The PDK used here is ASAP7 with modified .lib files: the timing, capacitance and power values were changed, while the .lef, .gds and wire RC files are unchanged. All results below are for the modified .lib, and differ from what the original PDK gives.

## src/rtl/ps2_key_controller.sv

```systemverilog
// PS/2 scan-code sequencer: folds E0/F0 prefixes into one key event
// with valid/ready handoff, and derives snake direction/pause/restart.
module ps2_key_controller #(
    parameter int TIMEOUT_CYCLES = 2_500_000,
    parameter int CNT_W          = 22
) (
    input  logic       clk,
    input  logic       reset,
    input  logic       enable,
    input  logic       rx_done_tick,
    input  logic [7:0] rx_dout,
    output logic       rx_en,
    input  logic       key_ready,
    output logic       key_valid,
    output logic [7:0] key_code,
    output logic       key_ext,
    output logic       key_break,
    output logic [1:0] dir,
    output logic       paused,
    output logic       restart_tick,
    output logic       overrun_tick
);

    typedef enum logic [1:0] {
        IDLE,
        PREFIX,
        HOLD
    } state_t;

    localparam logic [CNT_W-1:0] TO_LAST = CNT_W'(TIMEOUT_CYCLES - 1);

    state_t           state;
    logic             ext_f;
    logic             brk_f;
    logic [CNT_W-1:0] cnt;

    logic       tick;
    logic       is_e0;
    logic       is_f0;
    logic       is_ign;
    logic       fin;
    logic       fin_ext;
    logic       fin_brk;
    logic       req_vld;
    logic [1:0] req_dir;
    logic       is_space;
    logic       is_esc;

    assign rx_en = enable & (state != HOLD);
    assign tick  = rx_done_tick & enable;
    assign is_e0 = (rx_dout == 8'hE0);
    assign is_f0 = (rx_dout == 8'hF0);

    always_comb begin
        is_ign = 1'b0;
        case (rx_dout)
            8'h00, 8'hAA, 8'hEE,
            8'hFA, 8'hFE, 8'hFF: is_ign = 1'b1;
            default:             is_ign = 1'b0;
        endcase
    end

    // Housekeeping bytes are only swallowed outside a prefixed sequence.
    assign fin = tick && (state != HOLD) && !is_e0 && !is_f0
               && !((state == IDLE) && is_ign);

    assign fin_ext  = (state == PREFIX) & ext_f;
    assign fin_brk  = (state == PREFIX) & brk_f;
    assign is_space = !fin_ext && (rx_dout == 8'h29);
    assign is_esc   = !fin_ext && (rx_dout == 8'h76);

    always_comb begin
        req_vld = 1'b1;
        req_dir = 2'b00;
        case ({fin_ext, rx_dout})
            {1'b1, 8'h75}, {1'b0, 8'h1D}: req_dir = 2'b00;
            {1'b1, 8'h72}, {1'b0, 8'h1B}: req_dir = 2'b01;
            {1'b1, 8'h6B}, {1'b0, 8'h1C}: req_dir = 2'b10;
            {1'b1, 8'h74}, {1'b0, 8'h23}: req_dir = 2'b11;
            default:                      req_vld = 1'b0;
        endcase
    end

    always_ff @(posedge clk) begin
        if (reset) begin
            state        <= IDLE;
            ext_f        <= 1'b0;
            brk_f        <= 1'b0;
            cnt          <= '0;
            key_valid    <= 1'b0;
            key_code     <= 8'h00;
            key_ext      <= 1'b0;
            key_break    <= 1'b0;
            dir          <= 2'b11;
            paused       <= 1'b0;
            restart_tick <= 1'b0;
            overrun_tick <= 1'b0;
        end else begin
            restart_tick <= 1'b0;
            overrun_tick <= 1'b0;
            unique case (state)
                IDLE, PREFIX: begin
                    if (tick) begin
                        cnt <= '0;
                        if (is_e0) begin
                            ext_f <= 1'b1;
                            state <= PREFIX;
                        end else if (is_f0) begin
                            brk_f <= 1'b1;
                            state <= PREFIX;
                        end
                    end else if (state == PREFIX && enable) begin
                        if (cnt == TO_LAST) begin
                            cnt   <= '0;
                            ext_f <= 1'b0;
                            brk_f <= 1'b0;
                            state <= IDLE;
                        end else begin
                            cnt <= cnt + CNT_W'(1);
                        end
                    end
                end
                HOLD: begin
                    if (rx_done_tick) overrun_tick <= 1'b1;
                    if (key_ready) begin
                        key_valid <= 1'b0;
                        state     <= IDLE;
                    end
                end
                default: state <= IDLE;
            endcase

            if (fin) begin
                state     <= HOLD;
                key_valid <= 1'b1;
                key_code  <= rx_dout;
                key_ext   <= fin_ext;
                key_break <= fin_brk;
                ext_f     <= 1'b0;
                brk_f     <= 1'b0;
                cnt       <= '0;
                if (!fin_brk) begin
                    // A reversal would make the snake run into itself.
                    if (req_vld && !paused && req_dir != (dir ^ 2'b01))
                        dir <= req_dir;
                    if (is_space) paused <= ~paused;
                    if (is_esc) begin
                        restart_tick <= 1'b1;
                        paused       <= 1'b0;
                        dir          <= 2'b11;
                    end
                end
            end
        end
    end

endmodule

```

## config.mk

```make
export PLATFORM = asap7
export DESIGN_NAME = ps2_key_controller
export DESIGN_NICKNAME = d
export VERILOG_FILES = /design/src/rtl/ps2_key_controller.sv
export SDC_FILE = /design/constraint.sdc
export NUM_CORES = 1
export LEC_CHECK = 0
export BC_NLDM_LIB_FILES = /design/modified/asap7sc7p5t_AO_RVT_FF_nldm_211120.lib /design/modified/asap7sc7p5t_INVBUF_RVT_FF_nldm_220122.lib /design/modified/asap7sc7p5t_OA_RVT_FF_nldm_211120.lib /design/modified/asap7sc7p5t_SIMPLE_RVT_FF_nldm_211120.lib /design/modified/asap7sc7p5t_SEQ_RVT_FF_nldm_220123.lib
export BUFFER_PORTS_ARGS = -buffer_cell BUFx2_ASAP7_75t_R
export CAP_MARGIN = 10
export CELL_PAD_IN_SITES_DETAIL_PLACEMENT = 0
export CELL_PAD_IN_SITES_GLOBAL_PLACEMENT = 1
export CORE_ASPECT_RATIO = 0.8
export CORE_UTILIZATION = 46
export CORNER = BC
export CTS_BUF_LIST = BUFx8_ASAP7_75t_R
export CTS_CLUSTER_SIZE = 16
export DETAILED_ROUTE_END_ITERATION = 12
export GPL_TIMING_DRIVEN = 0
export PLACE_DENSITY = 0.89
export SYNTH_ARGS = -nofsm -noshare
export SYNTH_HDL_FRONTEND = slang
export SYNTH_SLANG_ARGS = --single-unit
```

## constraint.sdc

```tcl
# times in ps, capacitances in fF
create_clock -name clk -period 610 [get_ports clk]
set_input_delay 91.5 -clock clk [delete_from_list [all_inputs] [get_ports clk]]
set_output_delay 91.5 -clock clk [all_outputs]
set_load 3 [all_outputs]
```

## asap7_excerpts/config.mk

```make
# From asap7/config.mk (excerpt)
# The design's config.mk overrides what is set with ?=.
export DONT_USE_CELLS          = *x1p*_ASAP7* *xp*_ASAP7*
export DONT_USE_CELLS          += SDF* ICG*
export IO_PLACER_H             ?= M4
export IO_PLACER_V             ?= M5
export PLACE_DENSITY ?= 0.60
export MIN_ROUTING_LAYER       ?= M2
export MIN_CLK_ROUTING_LAYER   ?= M4
export MAX_ROUTING_LAYER       ?= M7
```

## asap7_excerpts/tech.lef

```lef
# From asap7/lef/asap7_tech_1x_201209.lef (excerpt)
LAYER M1
  TYPE ROUTING ;
  DIRECTION VERTICAL ;
  PITCH 0.036 ;
  WIDTH 0.018 ;
END M1
LAYER M2
  TYPE ROUTING ;
  DIRECTION HORIZONTAL ;
  WIDTH 0.018 ;
  PITCH 0.045 0.036 ;
END M2
LAYER M3
  TYPE ROUTING ;
  DIRECTION VERTICAL ;
  PITCH 0.036 ;
  WIDTH 0.018 ;
END M3
LAYER M4
  TYPE ROUTING ;
  DIRECTION HORIZONTAL ;
  PITCH 0.048 ;
  WIDTH 0.024 ;
END M4
LAYER M5
  TYPE ROUTING ;
  DIRECTION VERTICAL ;
  PITCH 0.048 ;
  WIDTH 0.024 ;
END M5
LAYER M6
  TYPE ROUTING ;
  DIRECTION HORIZONTAL ;
  PITCH 0.064 ;
  WIDTH 0.032 ;
END M6
LAYER M7
  TYPE ROUTING ;
  DIRECTION VERTICAL ;
  PITCH 0.064 ;
  WIDTH 0.032 ;
  TYPE ROUTING ;
  DIRECTION VERTICAL ;
END M7
# From asap7/lef/asap7sc7p5t_28_R_1x_220121a.lef (excerpt)
SITE asap7sc7p5t
  CLASS CORE ;
  SIZE 0.054 BY 0.270 ;
END asap7sc7p5t
```

## asap7_excerpts/setRC.tcl

```tcl
# From asap7/setRC.tcl (excerpt)
# kohm/um and fF/um, for estimates until the routed wires are extracted.
set_layer_rc -layer M2 -resistance 4.62311E-02 -capacitance 1.84542E-01
set_layer_rc -layer M3 -resistance 3.63251E-02 -capacitance 1.53955E-01
set_layer_rc -layer M4 -resistance 2.03083E-02 -capacitance 1.89434E-01
set_layer_rc -layer M5 -resistance 1.93005E-02 -capacitance 1.71593E-01
set_layer_rc -layer M6 -resistance 1.18619E-02 -capacitance 1.76146E-01
set_layer_rc -layer M7 -resistance 1.25311E-02 -capacitance 1.47030E-01
set_wire_rc -signal -resistance 3.23151E-02 -capacitance 1.73323E-01
set_wire_rc -clock -resistance 5.13971E-02 -capacitance 1.44549E-01
```

## asap7_excerpts/modified/cells.lib

```liberty
/* Modified .lib (not the original ASAP7 values) */
/* An excerpt, not the whole library; the values are the modified ones that the flow read. Cells:
   for some kinds of gate, the type with the most total area after synthesis (run 1). It also covers
   part of the worst setup path after layout (run 1). Some of that path's arcs have their delay
   table, with only the index points near the path's slews and loads. Where several tables fit an
   arc's edges, the slowest sets its delay; tables that set no delay on this path are left out. The
   other tables are samples, cut to their first index points. Units and nominal conditions, the same
   in each file, are given once. Everything else is left out. */
/* /design/modified/asap7sc7p5t_AO_RVT_FF_nldm_211120.lib (modified) */
library (asap7sc7p5t_AO_RVT_FF_nldm_211120) {
  delay_model : table_lookup;
  capacitive_load_unit (1,ff);
  leakage_power_unit : "1pW";
  time_unit : "1ps";
  voltage_unit : "1V";
  input_threshold_pct_fall : 50;
  input_threshold_pct_rise : 50;
  nom_voltage : 0.77;
  output_threshold_pct_fall : 50;
  output_threshold_pct_rise : 50;
  slew_lower_threshold_pct_fall : 10;
  slew_lower_threshold_pct_rise : 10;
  slew_upper_threshold_pct_fall : 90;
  slew_upper_threshold_pct_rise : 90;
  lu_table_template (delay_template_7x7_x1) {
    variable_1 : input_net_transition;
    variable_2 : total_output_net_capacitance;
  }
  cell (AO211x2_ASAP7_75t_R) {
    area : 0.23328;
    pin (Y) {
      direction : output;
      function : "(A1 * A2) + (B) + (C)";
      timing () {
        related_pin : "C";
        timing_sense : positive_unate;
        timing_type : combinational;
        when : "(A1 * !A2 * !B)";
        cell_fall (delay_template_7x7_x1) {
          index_1 ("10, 20, 40");
          index_2 ("2.88, 5.76");
          values ( \
            "25.5044, 30.8728", \
            "28.9425, 34.213", \
            "33.9663, 39.3668" \
          );
        }
      }
    }
    pin (A1) {
      direction : input;
      capacitance : 1.10893;
    }
    pin (A2) {
      direction : input;
      capacitance : 1.05082;
    }
    pin (B) {
      direction : input;
      capacitance : 1.0032;
    }
    pin (C) {
      direction : input;
      capacitance : 1.04791;
    }
  }
  cell (AO21x1_ASAP7_75t_R) {
    area : 0.08748;
    leakage_power () {
      value : 97.598;
    }
    pin (Y) {
      direction : output;
      function : "(A1 * A2) + (B)";
    }
    pin (A1) {
      direction : input;
      capacitance : 0.688209;
    }
    pin (A2) {
      direction : input;
      capacitance : 0.703932;
    }
    pin (B) {
      direction : input;
      capacitance : 0.704254;
    }
  }
}
/* /design/modified/asap7sc7p5t_INVBUF_RVT_FF_nldm_220122.lib (modified) */
library (asap7sc7p5t_INVBUF_RVT_FF_nldm_211120) {
  lu_table_template (delay_template_7x7_x1) {
    variable_1 : input_net_transition;
    variable_2 : total_output_net_capacitance;
  }
  cell (BUFx2_ASAP7_75t_R) {
    area : 0.0729;
    leakage_power () {
      value : 94.8067;
    }
    pin (Y) {
      direction : output;
      function : "A";
      timing () {
        related_pin : "A";
        timing_sense : positive_unate;
        timing_type : combinational;
        cell_rise (delay_template_7x7_x1) {
          index_1 ("5, 10, 20");
          index_2 ("1.44, 2.88, 5.76");
          values ( \
            "21.3028, 25.142, 31.9499", \
            "23.8625, 27.692, 34.5039", \
            "28.3988, 32.2043, 38.999" \
          );
        }
      }
    }
    pin (A) {
      direction : input;
      capacitance : 0.773236;
    }
  }
  cell (INVx1_ASAP7_75t_R) {
    area : 0.04374;
    leakage_power () {
      value : 37.1825;
    }
    pin (Y) {
      direction : output;
      function : "!A";
      timing () {
        related_pin : "A";
        timing_sense : negative_unate;
        timing_type : combinational;
        cell_rise (delay_template_7x7_x1) {
          index_1 ("5, 10");
          index_2 ("0.72, 1.44, 2.88");
          values ( \
            "5.5599, 7.67398, 11.8137", \
            "7.14212, 9.4742, 13.5953" \
          );
        }
      }
    }
    pin (A) {
      direction : input;
      capacitance : 0.656367;
    }
  }
}
/* /design/modified/asap7sc7p5t_OA_RVT_FF_nldm_211120.lib (modified) */
library (asap7sc7p5t_OA_RVT_FF_nldm_211120) {
  lu_table_template (delay_template_7x7_x1) {
    variable_1 : input_net_transition;
    variable_2 : total_output_net_capacitance;
  }
  power_lut_template (power_template_7x7_x1) {
    variable_1 : input_transition_time;
    variable_2 : total_output_net_capacitance;
  }
  cell (OA211x2_ASAP7_75t_R) {
    area : 0.11664;
    leakage_power () {
      value : 128.548;
    }
    pin (Y) {
      direction : output;
      function : "(A1 * B * C) + (A2 * B * C)";
      timing () {
        related_pin : "A1";
        timing_sense : positive_unate;
        timing_type : combinational;
        cell_rise (delay_template_7x7_x1) {
          index_1 ("5, 10");
          index_2 ("1.44, 2.88, 5.76");
          values ( \
            "21.4885, 24.6903, 29.9784", \
            "23.0644, 26.1599, 31.4735" \
          );
        }
      }
      internal_power () {
        related_pin : "C";
        when : "(!A1 * A2 * B)";
        rise_power (power_template_7x7_x1) {
          index_1 ("5, 10, 20");
          index_2 ("1.44, 2.88, 5.76");
          values ( \
            "0.200753, 0.206001, 0.214079", \
            "0.198891, 0.203962, 0.212109", \
            "0.196581, 0.200864, 0.203362" \
          );
        }
      }
    }
    pin (A1) {
      direction : input;
      capacitance : 0.487049;
    }
    pin (A2) {
      direction : input;
      capacitance : 0.513377;
    }
    pin (B) {
      direction : input;
      capacitance : 0.393315;
    }
    pin (C) {
      direction : input;
      capacitance : 0.402535;
    }
  }
}
/* /design/modified/asap7sc7p5t_SIMPLE_RVT_FF_nldm_211120.lib (modified) */
library (asap7sc7p5t_SIMPLE_RVT_FF_nldm_250407) {
  lu_table_template (delay_template_7x7) {
    variable_1 : input_net_transition;
    variable_2 : total_output_net_capacitance;
  }
  power_lut_template (power_template_7x7) {
    variable_1 : input_transition_time;
    variable_2 : total_output_net_capacitance;
  }
  cell (AND3x1_ASAP7_75t_R) {
    area : 0.08748;
    cell_leakage_power : 38.6894;
    leakage_power () {
      value : 38.6894;
    }
    pin (Y) {
      direction : output;
      function : "(A * B * C)";
      internal_power () {
        related_pin : "C";
        rise_power (power_template_7x7) {
          index_1 ("5, 10, 20");
          index_2 ("0.72, 1.44");
          values ( \
            "0.344019, 0.353361", \
            "0.333875, 0.343116", \
            "0.324463, 0.330509" \
          );
        }
      }
    }
    pin (A) {
      direction : input;
      capacitance : 0.659855;
    }
    pin (B) {
      direction : input;
      capacitance : 0.618571;
    }
    pin (C) {
      direction : input;
      capacitance : 0.651871;
    }
  }
  cell (AND3x2_ASAP7_75t_R) {
    area : 0.10206;
    pin (Y) {
      direction : output;
      function : "(A * B * C)";
      timing () {
        related_pin : "C";
        timing_sense : positive_unate;
        timing_type : combinational;
        cell_rise (delay_template_7x7) {
          index_1 ("10, 20");
          index_2 ("1.44, 2.88, 5.76");
          values ( \
            "26.5145, 30.1152, 36.0951", \
            "28.0859, 31.6885, 37.6582" \
          );
        }
      }
    }
    pin (A) {
      direction : input;
      capacitance : 0.660667;
    }
    pin (B) {
      direction : input;
      capacitance : 0.618458;
    }
    pin (C) {
      direction : input;
      capacitance : 0.651973;
    }
  }
  cell (NAND2x1_ASAP7_75t_R) {
    area : 0.08748;
    cell_leakage_power : 49.6555;
    leakage_power () {
      value : 49.6555;
    }
    pin (Y) {
      direction : output;
      function : "(!A) + (!B)";
      timing () {
        related_pin : "A";
        timing_sense : negative_unate;
        timing_type : combinational;
        cell_rise (delay_template_7x7) {
          index_1 ("5, 10, 20");
          index_2 ("0.72, 1.44");
          values ( \
            "8.06514, 10.1475", \
            "9.76974, 11.8645", \
            "12.7861, 15.2785" \
          );
        }
      }
    }
    pin (A) {
      direction : input;
      capacitance : 1.46741;
    }
    pin (B) {
      direction : input;
      capacitance : 1.46955;
    }
  }
  cell (NOR2x1_ASAP7_75t_R) {
    area : 0.08748;
    cell_leakage_power : 29.8174;
    leakage_power () {
      value : 29.8174;
    }
    pin (Y) {
      direction : output;
      function : "(!A * !B)";
      timing () {
        related_pin : "A";
        timing_sense : negative_unate;
        timing_type : combinational;
        cell_rise (delay_template_7x7) {
          index_1 ("5, 10");
          index_2 ("0.72, 1.44");
          values ( \
            "9.67885, 12.3736", \
            "11.4174, 14.1981" \
          );
        }
      }
    }
    pin (A) {
      direction : input;
      capacitance : 1.18749;
    }
    pin (B) {
      direction : input;
      capacitance : 1.20357;
    }
  }
  cell (OR3x1_ASAP7_75t_R) {
    area : 0.08748;
    cell_leakage_power : 58.2454;
    leakage_power () {
      value : 58.2454;
    }
    pin (Y) {
      direction : output;
      function : "(A) + (B) + (C)";
    }
    pin (A) {
      direction : input;
      capacitance : 0.758286;
    }
    pin (B) {
      direction : input;
      capacitance : 0.711297;
    }
    pin (C) {
      direction : input;
      capacitance : 0.749671;
    }
  }
  cell (OR4x1_ASAP7_75t_R) {
    area : 0.10206;
    pin (Y) {
      direction : output;
      function : "(A) + (B) + (C) + (D)";
      timing () {
        related_pin : "B";
        timing_sense : positive_unate;
        timing_type : combinational;
        cell_fall (delay_template_7x7) {
          index_1 ("40, 80, 160");
          index_2 ("0.72, 1.44, 2.88, 5.76");
          values ( \
            "34.9708, 38.3678, 43.8107, 52.9709", \
            "41.901, 45.3671, 50.9459, 60.292", \
            "53.5906, 57.2456, 63.0275, 72.5076" \
          );
        }
      }
    }
    pin (A) {
      direction : input;
      capacitance : 0.762039;
    }
    pin (B) {
      direction : input;
      capacitance : 0.711828;
    }
    pin (C) {
      direction : input;
      capacitance : 0.710307;
    }
    pin (D) {
      direction : input;
      capacitance : 0.731314;
    }
  }
  cell (XOR2x2_ASAP7_75t_R) {
    area : 0.16038;
    cell_leakage_power : 108.827;
    leakage_power () {
      value : 108.827;
    }
    pin (Y) {
      direction : output;
      function : "(A * !B) + (!A * B)";
      timing () {
        related_pin : "B";
        timing_sense : non_unate;
        timing_type : combinational;
        cell_rise (delay_template_7x7) {
          index_1 ("10, 20");
          index_2 ("1.44, 2.88");
          values ( \
            "38.596, 42.5871", \
            "43.0955, 47.0831" \
          );
        }
      }
    }
    pin (A) {
      direction : input;
      capacitance : 0.896243;
    }
    pin (B) {
      direction : input;
      capacitance : 0.973566;
    }
  }
}
/* /design/modified/asap7sc7p5t_SEQ_RVT_FF_nldm_220123.lib (modified) */
library (asap7sc7p5t_SEQ_RVT_FF_nldm_220123) {
  lu_table_template (delay_template_7x7) {
    variable_1 : input_net_transition;
    variable_2 : total_output_net_capacitance;
  }
  power_lut_template (passive_power_template_7x1) {
    variable_1 : input_transition_time;
  }
  cell (DFFHQNx1_ASAP7_75t_R) {
    area : 0.2916;
    leakage_power () {
      value : 85.8979;
    }
    pin (QN) {
      direction : output;
      function : "IQN";
      timing () {
        related_pin : "CLK";
        timing_sense : non_unate;
        timing_type : rising_edge;
        cell_fall (delay_template_7x7) {
          index_1 ("20, 40");
          index_2 ("2.88, 5.76, 11.52");
          values ( \
            "80.1586, 95.6669, 121.555", \
            "87.0184, 102.526, 128.396" \
          );
        }
      }
    }
    pin (CLK) {
      direction : input;
      capacitance : 0.699493;
      internal_power () {
        when : "(!D * !QN)";
        fall_power (passive_power_template_7x1) {
          index_1 ("5, 10, 20");
          values ( \
            "0.715339, 0.709565, 0.704426" \
          );
        }
      }
    }
    pin (D) {
      direction : input;
      capacitance : 0.832609;
    }
    ff (IQN,IQNN) {
      clocked_on : "CLK";
      next_state : "!D";
    }
  }
}
```

(results with the modified .lib)
[Use of the excerpt's cells after synthesis (run 1)]
Instances and area
  DFFHQNx1: count 42, area 12.247 sq um
  AND3x1: count 33, area 2.887 sq um
  OA211x2: count 13, area 1.516 sq um
  INVx1: count 34, area 1.487 sq um
  NAND2x1: count 16, area 1.400 sq um
  AO21x1: count 15, area 1.312 sq um
  OR3x1: count 15, area 1.312 sq um
  XOR2x2: count 6, area 0.962 sq um
  NOR2x1: count 9, area 0.787 sq um
  OR4x1: count 5, area 0.510 sq um
  BUFx2: count 4, area 0.292 sq um
  AO211x2: count 1, area 0.233 sq um
  AND3x2: count 1, area 0.102 sq um
  types not in the excerpt (19): count 72, area 8.019 sq um
  all cells: count 266, area 33.067 sq um

[Slew, load and delay along the final worst setup path (run 1)]
Extracted parasitics: loads include the wires, and delays are computed at the effective capacitance, not at the whole load.
Start of the path
  path kind: register to register
  launch clock arrival: 65.4 ps
Arc by arc
  DFFHQNx1: arc CLK to QN, edge in and out rise to fall, input wire delay 0.0 ps, slew at the input 23.2 ps, fanout 4, load 3.94 fF, cell delay 86.8 ps, arrival at the output 152.2 ps
  OR4x1: arc B to Y, edge in and out fall to fall, input wire delay 0.4 ps, slew at the input 53.9 ps, fanout 2, load 2.03 fF, cell delay 42.9 ps, arrival at the output 195.5 ps
  AO211x2: arc C to Y, edge in and out fall to fall, input wire delay 0.2 ps, slew at the input 20.4 ps, fanout 5, load 4.84 fF, cell delay 32.3 ps, arrival at the output 228.0 ps
  OR4x2: arc C to Y, edge in and out fall to fall, input wire delay 0.6 ps, slew at the input 23.4 ps, fanout 6, load 5.76 fF, cell delay 48.3 ps, arrival at the output 276.9 ps
  OR3x1: arc A to Y, edge in and out fall to fall, input wire delay 1.2 ps, slew at the input 28.7 ps, fanout 3, load 3.19 fF, cell delay 36.0 ps, arrival at the output 314.2 ps
  OR3x2: arc C to Y, edge in and out fall to fall, input wire delay 0.3 ps, slew at the input 24.5 ps, fanout 2, load 3.01 fF, cell delay 35.0 ps, arrival at the output 349.5 ps
  OR2x6: arc B to Y, edge in and out fall to fall, input wire delay 0.3 ps, slew at the input 17.6 ps, fanout 5, load 4.85 fF, cell delay 25.7 ps, arrival at the output 375.5 ps
  XOR2x2: arc B to Y, edge in and out fall to rise, input wire delay 0.6 ps, slew at the input 13.3 ps, fanout 1, load 0.75 fF, cell delay 38.1 ps, arrival at the output 414.3 ps
  AND3x2: arc C to Y, edge in and out rise to rise, input wire delay 0.1 ps, slew at the input 11.5 ps, fanout 1, load 1.09 fF, cell delay 25.8 ps, arrival at the output 440.2 ps
End of the path
  arrival time: 440.3 ps
  data required time: 663.3 ps
  setup slack: 223.0 ps

(results with the modified .lib)
==> results of run 1 <==
cell type report:
type,instances,area share (%)
Buffer,6,1.39
Inverter,35,4.09
Timing Repair Buffer,29,5.59
Tap cell,54,4.17
Clock inverter,3,0.463
Sequential cell,42,32.4
Multi-Input combinational cell,183,49.6
Clock buffer,5,2.31
registers in the layout, summed over array words and instances (netlist names):
register,cells
brk_f,1
cnt,22
dir,2
ext_f,1
key_break,1
key_code,8
key_ext,1
key_valid,1
overrun_tick,1
paused,1
restart_tick,1
state,2
placed cells by master (no fill, tap or decap), types with 2 or more instances in the layout:
| cell type | Yosys | final |
|---|---|---|
| XNOR2x1 | 2 | 2 |
| AO21x1 | 15 | 15 |
| OA211x2 | 13 | 13 |
| INVx1 | 34 | 35 |
| INVx2 | 1 | 2 |
| AND5x1 | 8 | 8 |
| NAND2x1 | 16 | 16 |
| AND4x1 | 7 | 7 |
| NAND3x1 | 2 | 2 |
| AND3x1 | 33 | 33 |
| OAI21x1 | 9 | 9 |
| OA21x2 | 8 | 8 |
| BUFx2 | 4 | 33 |
| OR4x1 | 5 | 5 |
| OR3x1 | 15 | 15 |
| AND2x2 | 12 | 12 |
| XOR2x2 | 6 | 6 |
| AOI21x1 | 5 | 5 |
| OR5x1 | 2 | 2 |
| BUFx8 | 0 | 5 |
| OR3x2 | 3 | 3 |
| OR2x2 | 6 | 6 |
| NOR2x1 | 9 | 9 |
| DFFHQNx1 | 42 | 42 |
metal layers:
layer | GRT usage [%] | up-vias | part of all wire, %
M1 | - | 1004 | -
M2 | 18.7 | 1299 | 46
M3 | 11.1 | 131 | 41
M4 | 2.58 | 21 | 9.8
M5 | 1.70 | 0 | 2.6
M6 | 0 | 0 | 0
M7 | 0 | - | 0
kinds of logic (layout without fill, tap and decap cells):
kind of cell           count (synthesis)  after routing
AND/OR/NAND/NOR                      121            121
buffers and inverters                 41             78
AO/OA/AOI/OAI                         53             53
flip-flops                            42             42
XOR/XNOR                               9              9
power by group through the flow:
| stage | clock (mW) | combinational, mW | sequential, mW |
|---|---|---|---|
| finish | 0.0775 | 0.0286 | 0.105 |
| global route | 0.0815 | 0.0301 | 0.105 |
| CTS | 0.0787 | 0.0287 | 0.105 |
| detailed placement | 0 | 0.0286 | 0.109 |
| global placement | 0 | 0.0284 | 0.109 |
| floorplan | 0 | 0.0200 | 0.109 |
worst paths after layout:
| path | start | slack [ps] | end |
|---|---|---|---|
| setup reg to reg | cnt[1] | 223 | cnt[17] |
| hold reg to reg | brk_f | 67 | brk_f |
| hold / removal | reset | 42 | state[1] |
| setup / recovery | cnt[1] | 223 | cnt[17] |
==> flow_metrics.py, run 1 <==
metrics = {
    "timing": {
        "max_slew_margin_pct": 74.4,
        "rsz0062_at_grt": "false",
        "final_hold_viol_count": 0,
        "min_period_ps": 387,
        "worstMarginPinSlew_ps": 81.9,
        "post-route-period-util_pct": 63.4,
        "worst_slack_ps": 223,
        "drv_slew": 0,
        "finalSetupViolCount": 0,
        "whs_ps": 42.2,
        "max_freq_mhz": 2580,
        "setup_tns_ps": 0,
        "fin_worst_skew_ps": 4.11,
    },
    "clocking": {
        "clock-sinks": 42,
        "cts_hold_buffers": 0,
        "root_buffer": "BUFx8",
        "clkTransAtPathRegs_ps": 24,
        "cts_tree": "built",
        "cts.htree.levels": 2,
        "cts_resized": 0,
        "insertion_delay_ps": 67,
        "cts_buffer_depth": 2,
        "numCtsBuffers": 5,
        "cts_setup_buffers": 0,
    },
    "power": {
        "irDropWorstVdd_mv": 1.69,
        "switching_share_pct": 29.9,
        "pwr-share-clk_pct": 36.7,
        "p_int_uw": 148,
        "netSwitchingPower_uw": 63.1,
        "power.share.sequential_pct": 49.8,
        "power_density_nw_per_um2": 5590,
        "comb_power_share_pct": 13.5,
        "leakagePower_nw": 18.9,
        "total_power_uw": 211,
    },
    "synth": {
        "seq_area_frac_synth_pct": 37.0,
        "synthFlopType": "DFFHQNx1",
        "synthArstFlopShare_pct": 0,
        "yosys.area.top_type": "DFFHQNx1",
        "synth_comb_area_leader": "simple AND/OR/NAND/NOR gates",
        "ys_warn_count": 1,
        "ys_seq_elements": 42,
        "synth-compound-area-share_pct": 17.9,
        "syn_avg_cell_area_sq_um": 0.124,
        "yosys.area_share.adder_pct": 0,
        "synth.top_cell.area_share_pct": 37.0,
        "yosysUniqueCellTypes": 32,
        "synth_commonest_cells": "DFFHQNx1, INVx1, AND3x1, NAND2x1",
        "synth.most_common_cell": "DFFHQNx1",
        "synth_area_sq_um": 33.1,
        "synth_nets": 279,
        "synthCells": 266,
        "synth_xor_area_share_pct": 4.45,
        "yosys-top-cells-area": "DFFHQNx1, AND3x1, OA211x2",
        "yosys.area_share.simple_pct": 34.4,
    },
    "drt": {
        "finalWirelength_um": 605,
        "drt-pass1-iter-count": 5,
        "drt_iter0_markers": 113,
        "vias_per_cell": 6.88,
        "wl_per_cell_um": 1.69,
        "postRouteAntennaNets": 0,
        "vias": 2455,
        "wl_m4_um": 59,
        "drc": 0,
        "wl_m2_um": 279,
        "wl_m3_um": 249,
    },
    "critical_path": {
        "critical_path_depth": 8,
        "cp-start-kind": "register",
        "worstSetupPathType": "register to register",
        "worstPathArrival_ps": 440,
        "reg2reg_depth": 8,
        "crit_slowest_cell": "DFFHQNx1",
        "crit_family": "simple AND/OR/NAND/NOR gates",
        "worst-path-max-fanout": 6,
        "cp_cell_sequence": "OR4x1 -> AO211x2 -> OR4x2 -> OR3x1 -> OR3x2 -> OR2x6 -> XOR2x2 -> AND3x2",
        "setup.worst_path.end_class": "register",
        "max_stage_delay_ps": 87,
        "critical_path_buf_inv_count": 0,
        "crit_required_ps": 663,
    },
    "floorplanning": {
        "chipWidth_um": 11.5,
        "io_pins": 30,
        "placementRows": 27,
        "initial_core_util_pct": 48.0,
        "die_area_sq_um": 110,
        "fp.coreArea_sq_um": 68.9,
        "dieHeight_um": 9.58,
    },
    "grt": {
        "grt_pass1_vias": 2165,
        "grtUsageTotal_pct": 6.96,
        "grt-ovfl-total": 0,
        "grt_start_max_net_pins": 13,
        "grt_pass1_wl_um": 995,
    },
    "hold_path": {
        "hold_path.class": "primary input to register",
        "min_path_cells": 2,
    },
    "layout": {
        "final_util_pct": 54.9,
        "antenna_cells": 0,
        "syn2layout_area_growth_pct": 14.3,
        "seqCellArea_sq_um": 12.2,
        "multi_input_area_sq_um": 18.7,
        "fin_nets": 315,
        "fillCellCount": 394,
        "layoutNonFillerInstCount": 357,
        "postLayoutCellArea_sq_um": 37.8,
        "drive_gt1_share_pct": 32.0,
    },
    "placement": {
        "place_area_sq_um": 36.8,
        "port_buffers": 29,
        "hpwl_um": 459,
        "globalplace.congestion": 0.546,
        "post-place-cells": 349,
        "dp_slack_ps": 203,
    },
    "status": {
        "run_status": "completed",
    },
    "run": {
        "drv_cap": 0,
    },
}
Power figures use the tool's default switching activity.
==> run 2: changes to the inputs <==
--- a/config.mk
+++ b/config.mk
@@ -11,13 +11,13 @@
 export CELL_PAD_IN_SITES_DETAIL_PLACEMENT = 0
 export CELL_PAD_IN_SITES_GLOBAL_PLACEMENT = 1
 export CORE_ASPECT_RATIO = 0.8
-export CORE_UTILIZATION = 46
+export CORE_UTILIZATION = 43
 export CORNER = BC
 export CTS_BUF_LIST = BUFx8_ASAP7_75t_R
 export CTS_CLUSTER_SIZE = 16
 export DETAILED_ROUTE_END_ITERATION = 12
 export GPL_TIMING_DRIVEN = 0
-export PLACE_DENSITY = 0.89
+export PLACE_DENSITY = 0.88
 export SYNTH_ARGS = -nofsm -noshare
 export SYNTH_HDL_FRONTEND = slang
 export SYNTH_SLANG_ARGS = --single-unit
==> constraint.sdc (replaced) <==
# times in ps, capacitances in fF
create_clock -name clk -period 350 [get_ports clk]
set_input_delay 52.5 -clock clk [delete_from_list [all_inputs] [get_ports clk]]
set_output_delay 52.5 -clock clk [all_outputs]
set_load 3 [all_outputs]
(results with the modified .lib)
==> flow_metrics.py, run 2 (synthesis results as in run 1) <==
metrics = {
    "critical_path": {
        "crit_slowest_cell": "DFFHQNx1",
        "crit_required_ps": 404,
        "worstSetupPathType": "register to register",
        "r2r_slack_ps": 0.04,
        "setup.worst_path.end_class": "register",
        "max_stage_delay_ps": 76,
        "worstPathArrival_ps": 404,
        "cp_cell_sequence": "OR4x1 -> AO211x2 -> OR4x2 -> OR3x1 -> OR3x2 -> OR2x6 -> XOR2x2 -> AND3x2",
        "reg2reg_depth": 8,
        "worst-path-max-fanout": 5,
        "r2r-start": "cnt[1]",
        "r2r-end": "cnt[17]",
        "cp-start-kind": "register",
    },
    "layout": {
        "top_regs": "cnt x22, key_code x8",
        "final_common_cell": "DFFHQNx1",
        "mostFrequentLayoutCells": "DFFHQNx1, INVx1, AND3x1, BUFx2, NAND2x1",
        "drive_gt1_share_pct": 35.7,
        "layoutNonFillerInstCount": 370,
        "top_register": "cnt",
        "fin_nets": 326,
        "syn2layout_area_growth_pct": 18.1,
        "largest_reg_flops": 22,
        "antenna_cells": 0,
    },
    "placement": {
        "hpwl_um": 464,
        "port_buffers": 29,
        "dp_slack_ps": -36.6,
        "post-place-cells": 351,
        "globalplace.congestion": 0.598,
    },
    "grt": {
        "grt_pass1_wl_mm": 1.05,
        "grt_start_max_net_pins": 14,
        "busiest_layer": "M2",
        "grt-ovfl-total": 0,
        "use_m3_pct": 11.6,
        "grt_pass1_vias": 2306,
        "grtUsagem4_pct": 1.85,
        "grtUsageTotal_pct": 6.96,
        "use_m2_pct": 18.3,
    },
    "timing": {
        "max_freq_mhz": 2860,
        "min_period_ps": 350,
        "worstMarginPinSlew_ps": 71.3,
        "worst_slack_ps": 0.0441,
        "post-route-period-util_pct": 100,
        "finalSetupViolCount": 0,
        "final_hold_viol_count": 0,
        "rsz0062_at_grt": "true",
        "setup_tns_ps": 0,
        "max_slew_margin_pct": 77.7,
        "fin_worst_skew_ps": 4.43,
        "drv_slew": 0,
    },
    "hold_path": {
        "min_delay_worst_endpoint": "overrun_tick",
        "min_path_cells": 2,
        "min_from": "rx_done_tick",
        "hold_path.class": "primary input to register",
    },
    "drt": {
        "finalWirelength_um": 637,
        "vias": 2496,
        "wl_m3_um": 267,
        "drt-pass1-iter-count": 3,
        "drt_iter0_markers": 59,
        "wl_m2_um": 296,
        "postRouteAntennaNets": 0,
        "drc": 0,
        "vias_per_cell": 6.75,
        "wl_per_cell_um": 1.72,
        "wl_m4_um": 45,
    },
    "run": {
        "drv_cap": 0,
    },
    "clocking": {
        "cts_buffer_depth": 2,
        "clock-sinks": 42,
        "clkTransAtPathRegs_ps": 24,
        "root_buffer": "BUFx8",
        "cts_tree": "built",
        "numCtsBuffers": 5,
        "cts.htree.levels": 2,
        "insertion_delay_ps": 68,
    },
    "floorplanning": {
        "fp.coreArea_sq_um": 73.9,
        "initial_core_util_pct": 44.8,
        "chipWidth_um": 11.8,
        "placementRows": 28,
        "dieHeight_um": 9.84,
        "die_area_sq_um": 116,
        "io_pins": 30,
    },
    "power": {
        "power_density_nw_per_um2": 9730,
        "total_power_uw": 380,
        "leakagePower_nw": 21.2,
        "irDropWorstVdd_mv": 3.17,
    },
    "status": {
        "run_status": "completed",
    },
}
## run 2: cell types whose count changed in the layout (fill, tap and decap cells not counted), sizes merged
cell	change
BUF	+11
## run 2: area by class of cell
cell class	instances	area (sq um)
Fill cell	418	34.8
Inverter	35	1.55
Tap cell	56	1.63
Clock inverter	3	0.262
Sequential cell	42	12.3
Timing Repair Buffer	41	3.16
Multi-Input combinational cell	183	18.8
Clock buffer	5	0.875
Buffer	5	0.510
## run 2: per-layer routing
| metal | vias to the layer above | share of wire [%] |
|---|---|---|
| M4 | 28 | 7.1 |
| M1 | 1026 | - |
| M5 | 0 | 4.2 |
| M6 | 0 | 0 |
| M7 | - | 0 |
| M2 | 1324 | 46 |
| M3 | 118 | 42 |
## run 2: through the flow
| step | instance area [sq um] | hold WS [ps] | utilization, % |
|---|---|---|---|
| global placement | 36.8 | 63.4 | 49.8 |
| detailed placement | 36.8 | 63.8 | 49.8 |
| global route | 39.0 | 3.55 | 52.8 |
| floorplan | 33.1 | 42.2 | - |
| finish | 39.0 | 4.32 | 52.8 |
| CTS | 38.8 | 2.61 | 52.4 |
## run 2: repair_timing
action | 4_1_cts | 5_1_grt
hold buffers | 0 | 0
resized for setup | 3 | 2
setup buffers | 9 | 4
setup endpoints to repair | 5 | 18
pin swaps | 4 | 4
## run 2: worst max-delay path by stage
stage / depth (start not counted) / end / from
after detailed placement: 8 / cnt[17] / cnt[1]
after floorplan: 8 / cnt[17] / cnt[1]
after global routing: 9 / cnt[17] / state[1]
after CTS: 8 / cnt[17] / cnt[1]
final: 8 / cnt[17] / cnt[1]
after global placement: 8 / cnt[17] / cnt[1]
## run 2: critical path: cells and delay by family (launching register included)
kind	cells	cell delay, ps
AO/OA/AOI/OAI	1	29
XOR/XNOR	1	37
flip-flops	1	76
AND/OR/NAND/NOR	6	193
## run 2: power by group
part           total (mW)  internal [mW]  switching, mW
Sequential          0.184          0.182        0.00207
Combinational      0.0513         0.0198         0.0315
Clock               0.145         0.0608         0.0839
Total               0.380          0.262          0.117
==> run 3: changes to the inputs <==
==> constraint.sdc (replaced) <==
# times in ps, capacitances in fF
create_clock -name clk -period 300 [get_ports clk]
set_input_delay 45 -clock clk [delete_from_list [all_inputs] [get_ports clk]]
set_output_delay 45 -clock clk [all_outputs]
set_load 3 [all_outputs]
(results with the modified .lib)
==> flow_metrics.py, run 3 (synthesis results as in run 1) <==
metrics = {
    "clocking": {
        "insertion_delay_ps": 69,
        "cts.htree.levels": 2,
        "cts_tree": "built",
        "clkTransAtPathRegs_ps": 26,
        "clock-sinks": 42,
        "numCtsBuffers": 5,
        "root_buffer": "BUFx8",
        "cts_buffer_depth": 2,
    },
    "critical_path": {
        "worstPathArrival_ps": 411,
        "reg2reg_depth": 8,
        "crit_start": "cnt[1]",
        "worst-path-max-fanout": 5,
        "worstSetupPathType": "register to register",
        "setup.worst_path.end_class": "register",
        "crit_required_ps": 354,
        "cp-start-kind": "register",
        "r2r-start": "cnt[1]",
    },
    "power": {
        "pwr-share-clk_pct": 37.7,
        "netSwitchingPower_uw": 138,
        "power_density_nw_per_um2": 11200,
        "power.share.sequential_pct": 48.1,
        "comb_power_share_pct": 14.2,
        "switching_share_pct": 30.9,
        "p_int_uw": 307,
        "irDropWorstVdd_mv": 4.59,
        "leakagePower_nw": 22.1,
    },
    "layout": {
        "antenna_cells": 0,
        "top_regs": "cnt x22, key_code x8",
        "top_register": "cnt",
        "syn2layout_area_growth_pct": 20.5,
        "final_common_cell": "DFFHQNx1",
        "drive_gt1_share_pct": 37.5,
        "largest_reg_flops": 22,
        "layoutNonFillerInstCount": 373,
        "final_util_pct": 53.9,
        "fin_nets": 329,
        "fillCellCount": 400,
        "mostFrequentLayoutCells": "DFFHQNx1, INVx1, BUFx2",
    },
    "drt": {
        "wl_m2_um": 287,
        "vias_per_cell": 6.76,
        "drt_iter0_markers": 74,
        "drc": 0,
        "wl_m3_um": 290,
        "vias": 2523,
        "wl_per_cell_um": 1.76,
        "wl_m4_um": 55,
        "postRouteAntennaNets": 0,
        "drt-pass1-iter-count": 4,
        "finalWirelength_um": 656,
    },
    "timing": {
        "fin_worst_skew_ps": 5.50,
        "min_period_ps": 358,
        "rsz0062_at_grt": "true",
        "final_hold_viol_count": 0,
        "finalSetupViolCount": 15,
        "worstMarginPinSlew_ps": 70.6,
        "max_slew_margin_pct": 77.9,
        "max_freq_mhz": 2790,
        "post-route-period-util_pct": 119,
        "worst_slack_ps": -57.9,
        "drv_slew": 0,
    },
    "grt": {
        "grt_start_max_net_pins": 14,
        "grt-ovfl-total": 0,
        "grt_pass1_vias": 2306,
        "grtUsageTotal_pct": 6.90,
        "grt_pass1_wl_mm": 1.06,
    },
    "floorplanning": {
        "io_pins": 30,
        "initial_core_util_pct": 44.8,
        "placementRows": 28,
        "fp.coreArea_sq_um": 73.9,
        "die_area_sq_um": 116,
        "dieHeight_um": 9.84,
        "chipWidth_um": 11.8,
    },
    "run": {
        "drv_cap": 0,
    },
    "status": {
        "run_status": "complete, but fails checks",
        "violations": "setup timing",
    },
    "placement": {
        "hpwl_um": 466,
        "globalplace.congestion": 0.560,
        "post-place-cells": 351,
        "port_buffers": 29,
    },
    "hold_path": {
        "min_from": "key_ready",
        "min_path_cells": 3,
        "hold_path.class": "primary input to register",
    },
}
-- run 3: cell types whose count changed in the layout (fill, tap and decap cells not counted), sizes merged --
cell,change
BUF,+3
-- run 3: layer usage --
layer / up-vias / share of wire [%] / GRT usage [%]
M3: 124 / 44 / 12.1
M7: - / 0 / 0
M6: 0 / 0 / 0
M1: 1031 / - / -
M5: 0 / 3.5 / 2.07
M4: 20 / 8.4 / 1.82
M2: 1348 / 44 / 17.8
-- run 3: path summary, 6_finish.rpt --
kind / endpoint / slack [ps]
worst max-delay path: cnt[17] / -58
worst min-delay path: state[1] / 0.7
worst max register to register: cnt[17] / -58
worst min register to register: brk_f / 69
-- run 3: area by class of cell --
type | instances | area, sq um | area share [%]
Tap cell | 56 | 1.63 | 4.10
Sequential cell | 42 | 12.3 | 30.8
Clock inverter | 3 | 0.248 | 0.622
Multi-Input combinational cell | 183 | 19.1 | 47.9
Clock buffer | 5 | 0.875 | 2.20
Timing Repair Buffer | 44 | 3.65 | 9.15
Buffer | 5 | 0.510 | 1.28
Inverter | 35 | 1.57 | 3.95
-- run 3: what timing repair did --
item / 4_1_cts / 5_1_grt
endpoints found under the setup margin: 24 / 25
pin swaps: 9 / 8
endpoints found under the hold margin: 2 / 0
gates resized for setup: 5 / 12
setup buffers: 9 / 5
hold buffers: 2 / 0
-- run 3: per-stage QoR --
stage | worst slack (ps) | setup TNS (ps) | instance area, sq um | power (mW) | hold slack [ps]
after floorplan | -72.8 | -361 | 33.2 | 0.263 | 34.7
after global placement | -84.8 | -1361 | 36.9 | 0.281 | 64.8
after detailed placement | -85.9 | -1425 | 36.9 | 0.281 | 67.2
after CTS | -58.2 | -443 | 39.0 | 0.446 | 0.0982
after global routing | -65.0 | -597 | 39.8 | 0.455 | 0.953
final | -57.9 | -473 | 39.8 | 0.445 | 0.664
-- run 3: critical path: stages (launching register included) --
cell,delay [ps]
DFFHQNx1,86
OR4x1,42
AO211x2,27
OR4x2,39
OR3x1,29
OR3x2,32
OR2x6,25
XOR2x2,37
AND3x2,26
-- run 3: power groups by stage --
stage	clock, mW	sequential (mW)	combinational (mW)
2_1_floorplan	0	0.222	0.0409
3_3_place_gp	0	0.223	0.0586
3_5_place_dp	0	0.223	0.0588
4_1_cts	0.170	0.214	0.0619
5_1_grt	0.175	0.214	0.0658
6_report	0.168	0.214	0.0632
